## src/rtl/div_unit_seq.sv

```systemverilog
// Iterative radix-2 restoring divider for RV32M DIV/DIVU/REM/REMU, one quotient bit per clock.
// Optional build macro DIV_EARLY_OUT_EN: divide-by-zero and signed overflow skip the iteration phase.
module div_unit_seq #(
    parameter int WIDTH = 32
) (
    input  logic             clk,
    input  logic             rst,
    input  logic             start,
    input  logic [1:0]       op,
    input  logic [WIDTH-1:0] a,
    input  logic [WIDTH-1:0] b,
    output logic             busy,
    output logic             done,
    output logic [WIDTH-1:0] result,
    output logic             div_by_zero
);

    localparam int CW = $clog2(WIDTH);

    typedef enum logic [1:0] {IDLE, CALC, FIX} state_t;

    state_t           state, state_nxt;
    logic [WIDTH-1:0] rem, quo, divisor, a_q;
    logic [CW-1:0]    cnt;
    logic             rem_sel, sign_q, sign_r, bz, ovf;

    // Operand conditioning at acceptance time
    logic             signed_op, a_neg, b_neg, b_zero, overflow, accept;
    logic [WIDTH-1:0] a_abs, b_abs;

    assign signed_op = ~op[0];
    assign a_neg     = signed_op & a[WIDTH-1];
    assign b_neg     = signed_op & b[WIDTH-1];
    assign a_abs     = a_neg ? (~a + 1'b1) : a;
    assign b_abs     = b_neg ? (~b + 1'b1) : b;
    assign b_zero    = (b == '0);
    assign overflow  = signed_op && (a == {1'b1, {(WIDTH-1){1'b0}}}) && (&b);
    // done is high in the first IDLE cycle; a start landing there is dropped.
    assign accept    = (state == IDLE) && start && !done;

    // One restoring step: trial subtraction is WIDTH+1 bits, top bit is the borrow.
    logic [WIDTH:0]   shifted, trial;
    logic             fits;

    assign shifted = {rem, quo[WIDTH-1]};
    assign trial   = shifted - {1'b0, divisor};
    assign fits    = ~trial[WIDTH];

    // Sign fix-up, RISC-V boundary overrides, then quotient/remainder select
    logic [WIDTH-1:0] quo_s, rem_s, quo_f, rem_f, res_sel;

    always_comb begin
        // NOTE: every always_comb output gets a default first so no path can infer a latch.
        quo_s = sign_q ? (~quo + 1'b1) : quo;
        rem_s = sign_r ? (~rem + 1'b1) : rem;
        quo_f = quo_s;
        rem_f = rem_s;
        if (bz) begin
            quo_f = '1;
            rem_f = a_q;
        end else if (ovf) begin
            quo_f = a_q;
            rem_f = '0;
        end
        res_sel = rem_sel ? rem_f : quo_f;
    end

    always_comb begin
        state_nxt = state;
        busy      = (state != IDLE);
        unique case (state)
            IDLE: if (accept) begin
`ifdef DIV_EARLY_OUT_EN
                state_nxt = (b_zero || overflow) ? FIX : CALC;
`else
                state_nxt = CALC;
`endif
            end
            CALC: if (cnt == '0) state_nxt = FIX;
            FIX:  state_nxt = IDLE;
            default: state_nxt = IDLE;
        endcase
    end

    always_ff @(posedge clk or posedge rst) begin
        if (rst) state <= IDLE;
        else     state <= state_nxt;
    end

    // NOTE: sequential state uses non-blocking assignments so every register samples pre-edge values.
    always_ff @(posedge clk or posedge rst) begin
        if (rst) begin
            rem         <= '0;
            quo         <= '0;
            divisor     <= '0;
            a_q         <= '0;
            cnt         <= '0;
            rem_sel     <= 1'b0;
            sign_q      <= 1'b0;
            sign_r      <= 1'b0;
            bz          <= 1'b0;
            ovf         <= 1'b0;
            done        <= 1'b0;
            result      <= '0;
            div_by_zero <= 1'b0;
        end else begin
            done <= (state == FIX);
            if (accept) begin
                a_q     <= a;
                divisor <= b_abs;
                quo     <= a_abs;
                rem     <= '0;
                cnt     <= CW'(WIDTH - 1);
                rem_sel <= op[1];
                sign_q  <= a_neg ^ b_neg;
                sign_r  <= a_neg;
                bz      <= b_zero;
                ovf     <= overflow;
            end
            if (state == CALC) begin
                rem <= fits ? trial[WIDTH-1:0] : shifted[WIDTH-1:0];
                quo <= {quo[WIDTH-2:0], fits};
                cnt <= cnt - 1'b1;
            end
            if (state == FIX) begin
                result      <= res_sel;
                div_by_zero <= bz;
            end
        end
    end

endmodule

```

## config.mk

```make
export PLATFORM = ihp-sg13g2
export DESIGN_NAME = div_unit_seq
export DESIGN_NICKNAME = d
export VERILOG_FILES = /design/src/rtl/div_unit_seq.sv
export SDC_FILE = /design/constraint.sdc
export NUM_CORES = 1
export LEC_CHECK = 0
export BUFFER_PORTS_ARGS = -buffer_cell sg13g2_buf_2
export CORE_MARGIN = 17
export CORE_UTILIZATION = 61
export DETAILED_ROUTE_END_ITERATION = 10
export HOLD_SLACK_MARGIN = 0.06
export PLACE_DENSITY = 0.89
export SYNTH_ARGS = -nofsm -noshare
export SYNTH_HDL_FRONTEND = slang
export SYNTH_SLANG_ARGS = --single-unit
```

## constraint.sdc

```tcl
create_clock -name clk -period 4.5 [get_ports clk]
set_input_delay 0.225 -clock clk [delete_from_list [all_inputs] [get_ports clk]]
set_output_delay 0.225 -clock clk [all_outputs]
set_load 0.02 [all_outputs]
```

==> implementation parameters, run 1 <==
Parameter                              Value

Run
  Maximum capacitance violations ... 0

Floorplanning
  Core footprint ... 0.0360 mm2
  Number of ports placed on the die boundary ... ~100
  Die width ... 225 um
  Initial standard-cell utilization of the core ... just over 60%
  Taps Inserted ... 0
  Vertical extent of the die ... 225 um
  Row cnt ... 50
  Total Die Area ... 0.0506 mm2

Worst setup path
  Cell type with the highest occurrence count on the critical path ... sg13g2_buf_1
  Highest net fanout along the worst path ... 8
  Crit path arrival time ... 3.50 ns
  Critical path capture point ... rem[5]$_DFFE_PP0P_
  Series of cell instances along the critical path ... nor2b_1 -> a21oi_1 -> o21ai_1 -> a21o_1 -> a22oi_1 -> a221oi_1 -> a21o_1 -> nand3_1 -> nand4_1 -> nor4_1 -> or3_1 -> buf_1 -> buf_1 -> buf_1 -> buf_1 -> o21ai_1 -> nand3_1
  CP Launch Type ... register
  Cell at the slowest stage of the critical path ... sg13g2_dfrbpq_1
  Required time at the endpoint of the critical path ... about 4.7 ns
  End of the worst register-to-register path ... rem[5]$_DFFE_PP0P_
  Number of cells on the critical path ... 17
  Gate family responsible for the most delay along the worst path ... compound AO/OA/AOI/OAI gates
  CP Launch Point ... quo[31]$_DFFE_PP0P_
  Buf+Inv Stages, Crit Path ... 4
  Number of cells on the worst reg-to-reg path ... 17
  Worst R2R Setup Slack ... ~1.2 ns
  Launch point of the worst reg-to-reg path ... quo[31]$_DFFE_PP0P_
  Kind of capture point of the worst setup path ... register
  Crit path largest cell delay ... approximately 0.26 ns
  Crit Path Category ... register to register

Detailed routing
  Number of violations reported at the end of detailed-routing iteration 0 ... 952
  Number of remaining DRC errors ... 0
  Count of TritonRoute iterations in the first routing pass ... 5
  Vias per inst ... approximately 7
  Drt total wl ... 48.9 mm
  Per-cell routed wire length ... between 20 and 30 um
  Detail Route Metal3 WL ... 21.9 mm
  Antenna Violating Nets Remaining ... 0
  Sum of routed wire segments on Metal2 ... approximately 23 mm
  Via count ... 12.3k
  Metal4 routed WL ... approximately 3.5 mm

CTS
  Total clock buffers created by CTS ... 49
  H-tree depth ... 5
  CTS clock-pin slew for the worst setup and hold paths ... roughly 0.030 ns
  CTS tree ... done
  Worst-Skew Late Latency ... ~0.38 ns
  CTS resizes ... 0
  Number of buffers on the longest clock path ... 3
  Number of clock sinks ... 174
  Clock root buffer master ... sg13g2_buf_8

Timing
  Post-route fraction of the period consumed by the critical path ... between 70 and 80%
  Final setup viols ... 0
  Post-layout min period ... 3.25 ns
  Pins over their fanout limit ... 1
  Final hold viol count ... 0
  Fin Setup TNS ... 0 ns
  Fmax ... a little over 0.3 GHz
  Number of pins with negative max-slew slack in the final report ... 0
  Slew @ Worst Pin ... 0.572 ns
  RSZ-0062 raised after global routing ... false
  Slew Limit Headroom ... 77.2%
  Post-route clock skew ... 0.0163 ns

Synthesis
  Fraction of synthesized cell area taken by the top area cell type ... roughly two fifths
  Most frequent cell after synthesis ... sg13g2_o21ai_1
  Ranking of synthesized cells by area ... sg13g2_dfrbpq_1, sg13g2_o21ai_1, sg13g2_xnor2_1
  Most instantiated cells after synthesis ... sg13g2_o21ai_1, sg13g2_dfrbpq_1, sg13g2_nand2_1, sg13g2_buf_1, sg13g2_nor2_1
  Post-synthesis register bit count ... about 170
  Fraction of the yosys area taken by sequential cells ... a little under two fifths
  Synth area leader ... sg13g2_dfrbpq_1
  Nets in the synthesized netlist ... about 1.6k
  Mean cell area of the mapped netlist ... around 14 um2
  Distinct cells, synth ... 33
  Yosys Warn Count ... 1
  Post-synth top flop ... sg13g2_dfrbpq_1
  Post-synthesis instance total ... 1564
  Total standard cell area after synthesis ... roughly 0.022 mm2

Global route
  Wire length of the first global-routing pass ... 76.9 mm
  Maximum number of pins on one net before global-route repair ... 17
  Vias in the first global route ... ~12k
  Remaining global-route overflow ... 0
  GR Util All Layers ... between 10% and 20%
  Number of antenna violations at the first check in global routing ... 0

Pwr
  Power per unit of standard cell area ... ~350 mW/mm2
  Maximum VDD drop ... about 8000 uV
  Leakage power summed over all cells ... ~860 nW

Layout
  Combined area of the multi-input logic cells ... 0.0123 mm2
  Fill cells ... roughly 1.7k
  Share of layout cells above drive strength 1 ... about 9.3%
  Final net count ... roughly 1.8k
  Number of inserted diodes ... 0
  Post-synthesis to final-layout area growth ... 12.9%
  FF+latch area ... about 0.0085 mm2
  Core occupancy in the finished layout ... a little over two thirds

Placement
  Count of input and output buffers ... between 100 and 150
  HPWL after detailed placement ... roughly 37 mm
  Global placer's final weighted congestion ... about 0.53

Status
  Violations in the final reports ... fanout limit
  Status ... complete, but fails checks

Hold path
  Class of the most critical hold timing path ... input pin to register
worst min-delay path by stage:
stage | startpoint | to | slack [ns] | cells past startpoint
floorplan | divisor[27]$_DFFE_PP0P_ | divisor[27]$_DFFE_PP0P_ | 0.26 | 2
global placement | a_q[8]$_DFFE_PP0P_ | a_q[8]$_DFFE_PP0P_ | 0.27 | 2
detailed placement | divisor[27]$_DFFE_PP0P_ | divisor[27]$_DFFE_PP0P_ | 0.28 | 2
CTS | a[19] | a_q[19]$_DFFE_PP0P_ | 0.06 | 2
global route | b[29] | divisor[29]$_DFFE_PP0P_ | 0.06 | 3
finish | b[20] | divisor[20]$_DFFE_PP0P_ | 0.09 | 3
cell usage in the layout, fill, tap and decap left out:
cell type             instances
sg13g2_nor4_1                13
sg13g2_nor3_2                 1
sg13g2_nor4_2                 9
sg13g2_a221oi_1              17
sg13g2_buf_8                 33
sg13g2_nand3b_1              11
sg13g2_dfrbpq_1             174
sg13g2_a21oi_1               86
sg13g2_or2_1                 20
sg13g2_or4_1                 12
sg13g2_nand4_1               35
sg13g2_buf_1                146
sg13g2_nor2_1               104
sg13g2_nand2_1              127
sg13g2_or3_1                  9
sg13g2_nand2b_1              49
sg13g2_nand2b_2               1
sg13g2_nor2_2                 1
sg13g2_nor3_1                56
sg13g2_and4_1                 1
sg13g2_xor2_1                45
sg13g2_inv_1                 82
sg13g2_xnor2_1               97
sg13g2_o21ai_1              201
sg13g2_mux2_1                48
sg13g2_a21o_1                16
sg13g2_and2_1                40
sg13g2_nand3_1               70
sg13g2_a22oi_1               86
sg13g2_dlygate4sd3_1         22
sg13g2_nor2b_1               27
sg13g2_and3_1                 7
sg13g2_buf_2                103
sg13g2_buf_16                16
power breakdown:
part           internal (mW)  switching [mW]
Sequential              3.13           0.492
Combinational           1.47            2.19
Clock                   1.06           0.524
Total                   5.67            3.20
repair_timing:
item | CTS | global route
setup buffers | 0 | 0
endpoints found under the setup margin | 0 | 0
hold buffers | 19 | 3
hold endpoints to repair | 23 | 3
sequential cells by signal, indices dropped and copies added, names as in the netlist:
name         cells
a_q             32
bz               1
cnt              5
div_by_zero      1
divisor         32
done             1
ovf              1
quo             32
rem             32
rem_sel          1
result          32
sign_q           1
sign_r           1
state            2
metal layers:
layer / GRT usage, % / up-vias / part of all wire [%]
Metal1: - / 5963 / -
Metal2: 30.6 / 5688 / 48
Metal3: 20.1 / 650 / 45
Metal4: 0.648 / 11 / 7.2
Metal5: 0 / - / 0.15
cell type report:
type                            instances  share of cell area, %
Clock buffer                           49                   5.99
Clock inverter                         14                  0.304
Inverter                               68                   1.47
Multi-Input combinational cell       1189                   48.9
Sequential cell                       174                   34.0
Timing Repair Buffer                  271                   9.38
through the flow:
| step | hold slack (ns) | instance area (um2) | total power [mW] | instances | setup WS [ns] |
|---|---|---|---|---|---|
| after floorplan | 0.263 | 22200 | 6.28 | 1564 | 1.11 |
| after global placement | 0.273 | 23200 | 6.95 | 1680 | 1.57 |
| after detailed placement | 0.276 | 23200 | 7.13 | 1680 | 1.39 |
| after CTS | 0.0605 | 25000 | 8.76 | 1762 | 1.34 |
| after global routing | 0.0624 | 25100 | 9.35 | 1765 | 0.962 |
| final | 0.0911 | 25100 | 8.87 | 1765 | 1.25 |
worst min-delay path: stages:
cell and delay, ns:
sg13g2_buf_2 0.07, sg13g2_xnor2_1 0.08, sg13g2_o21ai_1 0.05
cells by family (layout without fill, tap and decap cells):
logic type / count (synthesis) / in the layout / synth area share [%]
AND/OR/NAND/NOR: 593 / 593 / 24.0
AO/OA/AOI/OAI: 406 / 406 / 17.9
buffers and inverters: 201 / 402 / 6.48
flip-flops: 174 / 174 / 38.3
XOR/XNOR: 142 / 142 / 9.27
multiplexers: 48 / 48 / 3.92
Power figures use the tool's default switching activity.
==> inputs of run 2 (changes only) <==
ABC_AREA = 1   (was not set)
PLACE_DENSITY = 0.9   (was 0.89)
clock period = 3.3 ns   (was 4.5 ns; I/O delays follow)
==> implementation parameters, run 2 <==
Parameter                              Value

Synthesis
  Post-synth top flop ... sg13g2_dfrbpq_1 (unchanged)
  Synth area leader ... sg13g2_dfrbpq_1 (unchanged)
  Distinct cells, synth ... 30 (was 33)
  Mean cell area of the mapped netlist ... 13.0 um2 (was 14.2 um2)
  Yosys Warn Count ... 1 (unchanged)
  Nets in the synthesized netlist ... 1708 (was 1633)
  Fraction of the yosys area taken by sequential cells ... 39.9% (was 38.3%)
  Most frequent cell after synthesis ... sg13g2_nand2_1 (was sg13g2_o21ai_1)
  Post-synthesis instance total ... 1639 (was 1564)
  Total standard cell area after synthesis ... 0.0214 mm2 (was 0.0222 mm2)
  Most instantiated cells after synthesis ... sg13g2_nand2_1, sg13g2_o21ai_1, sg13g2_dfrbpq_1, sg13g2_nand3_1, sg13g2_inv_1 (was sg13g2_o21ai_1, sg13g2_dfrbpq_1, sg13g2_nand2_1, sg13g2_buf_1, sg13g2_nor2_1)
  Post-synthesis register bit count ... 174 (unchanged)
  Ranking of synthesized cells by area ... sg13g2_dfrbpq_1, sg13g2_nand2_1, sg13g2_o21ai_1 (was sg13g2_dfrbpq_1, sg13g2_o21ai_1, sg13g2_xnor2_1)
  Fraction of synthesized cell area taken by the top area cell type ... 39.9% (was 38.3%)

Placement
  HPWL after detailed placement ... 36.4 mm (was 36.7 mm)
  Place WS ... -0.185 ns (was 1.39 ns)
  Global placer's final weighted congestion ... 0.527 (was 0.530)
  Count of input and output buffers ... 103 (unchanged)

Worst setup path
  CP Launch Point ... rem[0]$_DFFE_PP0P_ (was quo[31]$_DFFE_PP0P_)
  Worst R2R Setup Slack ... -0.60 ns (was 1.25 ns)
  Critical path capture point ... rem[31]$_DFFE_PP0P_ (was rem[5]$_DFFE_PP0P_)
  Crit path arrival time ... 4.16 ns (was 3.50 ns)
  Highest net fanout along the worst path ... 3 (was 8)
  Launch point of the worst reg-to-reg path ... rem[0]$_DFFE_PP0P_ (was quo[31]$_DFFE_PP0P_)
  Crit path largest cell delay ... 0.24 ns (was 0.26 ns)
  Kind of capture point of the worst setup path ... register (unchanged)
  Cell at the slowest stage of the critical path ... sg13g2_dfrbpq_2 (was sg13g2_dfrbpq_1)
  End of the worst register-to-register path ... rem[31]$_DFFE_PP0P_ (was rem[5]$_DFFE_PP0P_)
  CP Launch Type ... register (unchanged)
  Required time at the endpoint of the critical path ... 3.55 ns (was 4.74 ns)
  Number of cells on the worst reg-to-reg path ... 36 (was 17)
  Cell type with the highest occurrence count on the critical path ... sg13g2_nand2_1 (was sg13g2_buf_1)
  Crit Path Category ... register to register (unchanged)

Global route
  Maximum number of pins on one net before global-route repair ... 17 (unchanged)
  Number of antenna violations at the first check in global routing ... 0 (unchanged)
  GR Util All Layers ... 16.6% (was 12.5%)
  Wire length of the first global-routing pass ... 94.5 mm (was 76.9 mm)
  Remaining global-route overflow ... 0 (unchanged)
  Vias in the first global route ... 13.8k (was 11.9k)

Pwr
  Maximum VDD drop ... 14400 uV (was 7950 uV)
  Internal power ... 8.76 mW (was 5.67 mW)
  Logic pwr share ... 49.3% (was 41.3%)
  Power per unit of standard cell area ... 505 mW/mm2 (was 353 mW/mm2)
  Leakage power summed over all cells ... 620 nW (was 859 nW)
  Seq pwr share ... 35.2% (was 40.8%)
  Switching power of the nets ... 5.58 mW (was 3.20 mW)
  Clock group share of total power ... 15.6% (was 17.9%)
  Sw Share ... 38.9% (was 36.1%)

Layout
  Number of inserted diodes ... 0 (unchanged)
  Final net count ... 2290 (was 1822)
  Fill cells ... 1061 (was 1659)
  Share of layout cells above drive strength 1 ... 16.1% (was 9.29%)
  Most frequent cells in the layout ... sg13g2_buf_1, sg13g2_nand2_1, sg13g2_o21ai_1 (was sg13g2_o21ai_1, sg13g2_dfrbpq_1, sg13g2_buf_1)
  Combined area of the multi-input logic cells ... 0.0114 mm2 (was 0.0123 mm2)
  Post-synthesis to final-layout area growth ... 32.9% (was 12.9%)
  Most frequent standard cell in the layout excluding fill and tap cells ... sg13g2_buf_1 (was sg13g2_o21ai_1)
  Core occupancy in the finished layout ... 83.8% (was 69.7%)
  FF+latch area ... 0.00854 mm2 (was 0.00852 mm2)

Floorplanning
  Initial standard-cell utilization of the core ... 63.0% (was 61.7%)
  Row cnt ... 48 (was 50)
  Vertical extent of the die ... 221 um (was 225 um)
  Taps Inserted ... 0 (unchanged)
  Total Die Area ... 0.0489 mm2 (was 0.0506 mm2)
  Die width ... 221 um (was 225 um)
  Core footprint ... 0.0339 mm2 (was 0.0360 mm2)
  Number of ports placed on the die boundary ... 104 (unchanged)

Detailed routing
  Antenna Violating Nets Remaining ... 0 (unchanged)
  Number of violations reported at the end of detailed-routing iteration 0 ... 2085 (was 952)
  Vias per inst ... 7.11 (was 6.98)
  Highest signal layer in the routed design ... Metal5 (unchanged)
  Count of TritonRoute iterations in the first routing pass ... 7 (was 5)
  Drt total wl ... 69.1 mm (was 48.9 mm)
  Metal4 routed WL ... 13.8 mm (was 3.52 mm)
  Per-cell routed wire length ... 30.9 um (was 27.7 um)
  Via count ... 15.9k (was 12.3k)
  Detail Route Metal3 WL ... 25.7 mm (was 21.9 mm)
  Sum of routed wire segments on Metal2 ... 29.2 mm (was 23.4 mm)
  Number of remaining DRC errors ... 0 (unchanged)

Timing
  Number of pins with negative max-slew slack in the final report ... 0 (unchanged)
  Post-layout min period ... 3.90 ns (was 3.25 ns)
  Pins over their fanout limit ... 1 (unchanged)
  Final setup viols ... 41 (was 0)
  Worst setup slack after layout ... -0.601 ns (was 1.25 ns)
  WHS ... 0.0808 ns (was 0.0911 ns)
  Post-route clock skew ... 0.0185 ns (was 0.0163 ns)
  Fmax ... 0.256 GHz (was 0.307 GHz)
  Slew Limit Headroom ... 78.5% (was 77.2%)
  Slew @ Worst Pin ... 0.539 ns (was 0.572 ns)
  RSZ-0062 raised after global routing ... true (was false)
  Final hold viol count ... 0 (unchanged)
  Post-route fraction of the period consumed by the critical path ... 118% (was 72.3%)

Hold path
  Class of the most critical hold timing path ... input pin to asynchronous set/reset pin (was input pin to register)

Status
  Violations in the final reports ... fanout limit, setup timing (was fanout limit)
  Status ... complete, but fails checks (unchanged)

Run
  Maximum capacitance violations ... 0 (unchanged)

CTS
  Clock root buffer master ... sg13g2_buf_8 (unchanged)
  Total clock buffers created by CTS ... 49 (unchanged)
  CTS tree ... done (unchanged)
  CTS clock-pin slew for the worst setup and hold paths ... 0.04 ns (was 0.03 ns)
  Number of buffers on the longest clock path ... 3 (unchanged)
  Worst-Skew Late Latency ... 0.39 ns (was 0.38 ns)
  Number of clock sinks ... 174 (unchanged)
  H-tree depth ... 5 (unchanged)
run 2: cell types whose count changed after synthesis, sizes merged, moves of 27 or more:
cell	before	now
a21oi	86	142
a22oi	86	49
and2	40	0
buf	133	101
inv	68	175
mux2	48	3
nand2	127	296
nand3	70	165
nor2	105	137
nor3	57	13
xor2	45	18
run 2: cell type report:
class / count / area share, %
sequential: 174 / 30.1
inverter: 175 / 3.52
multi-input combinational: 1189 / 40.2
clock buffer: 49 / 5.30
timing repair buffer: 632 / 20.6
clock inverter: 14 / 0.268
run 2: worst min-delay path by stage:
stage                                 from  depth (start not counted)                      to  slack, ns
detailed placement  result[16]$_DFFE_PP0P_                          2  result[16]$_DFFE_PP0P_       0.29
floorplan               cnt[4]$_DFFE_PP0P_                          1    state[1]$_DFFE_PP0P_       0.25
finish                                 rst                          2     rem[24]$_DFFE_PP0P_       0.08
global placement    result[18]$_DFFE_PP0P_                          2  result[18]$_DFFE_PP0P_       0.29
CTS                                   b[8]                          4  divisor[8]$_DFFE_PP0P_       0.06
global route                           rst                          2     rem[24]$_DFFE_PP0P_       0.06
run 2: cells by family (layout without fill, tap and decap cells):
logic type,after synthesis,in the layout,synth area share [%]
AND/OR/NAND/NOR,704,704,27.8
buffers and inverters,276,870,8.42
XOR/XNOR,97,97,6.59
multiplexers,3,3,0.255
AO/OA/AOI/OAI,385,385,17.0
flip-flops,174,174,39.9
run 2: power by group through the flow:
stage,clock [mW],sequential (mW),combinational [mW]
6_report,2.23,5.04,7.06
3_5_place_dp,0,4.90,4.19
4_1_cts,2.16,4.90,4.91
2_1_floorplan,0,4.69,3.27
3_3_place_gp,0,4.87,4.00
5_1_grt,2.31,5.09,7.46
run 2: layer usage:
layer | vias up | GRT usage, %
Metal5 | - | 0.00717
Metal4 | 111 | 5.41
Metal3 | 1902 | 22.6
Metal2 | 7115 | 40.9
Metal1 | 6740 | -
run 2: repair_timing:
action,in CTS,in global routing
gates cloned,0,0
endpoints found under the setup margin,36,56
hold buffers,60,2
pin swaps,9,79
endpoints found under the hold margin,77,2
resized for setup,15,146
setup buffers,256,121
run 2: critical path: cells and delay by family, from the launching register on:
| family | cells | cell delay (ns) |
|---|---|---|
| AOI/OAI and AO/OA | 3 | 0.26 |
| buffers and inverters | 2 | 0.12 |
| DFF | 1 | 0.24 |
| and+or+nand+nor | 31 | 3.13 |
run 2: metrics by stage:
step | area (um2) | power (mW) | cells | setup TNS, ns
after floorplan | 21400 | 7.95 | 1639 | 0
after global placement | 22700 | 8.86 | 1810 | 0
after detailed placement | 22700 | 9.10 | 1810 | -5.03
after CTS | 27200 | 12.0 | 2189 | 0
after global routing | 28400 | 14.9 | 2233 | -26.37
final | 28400 | 14.3 | 2233 | -18.35
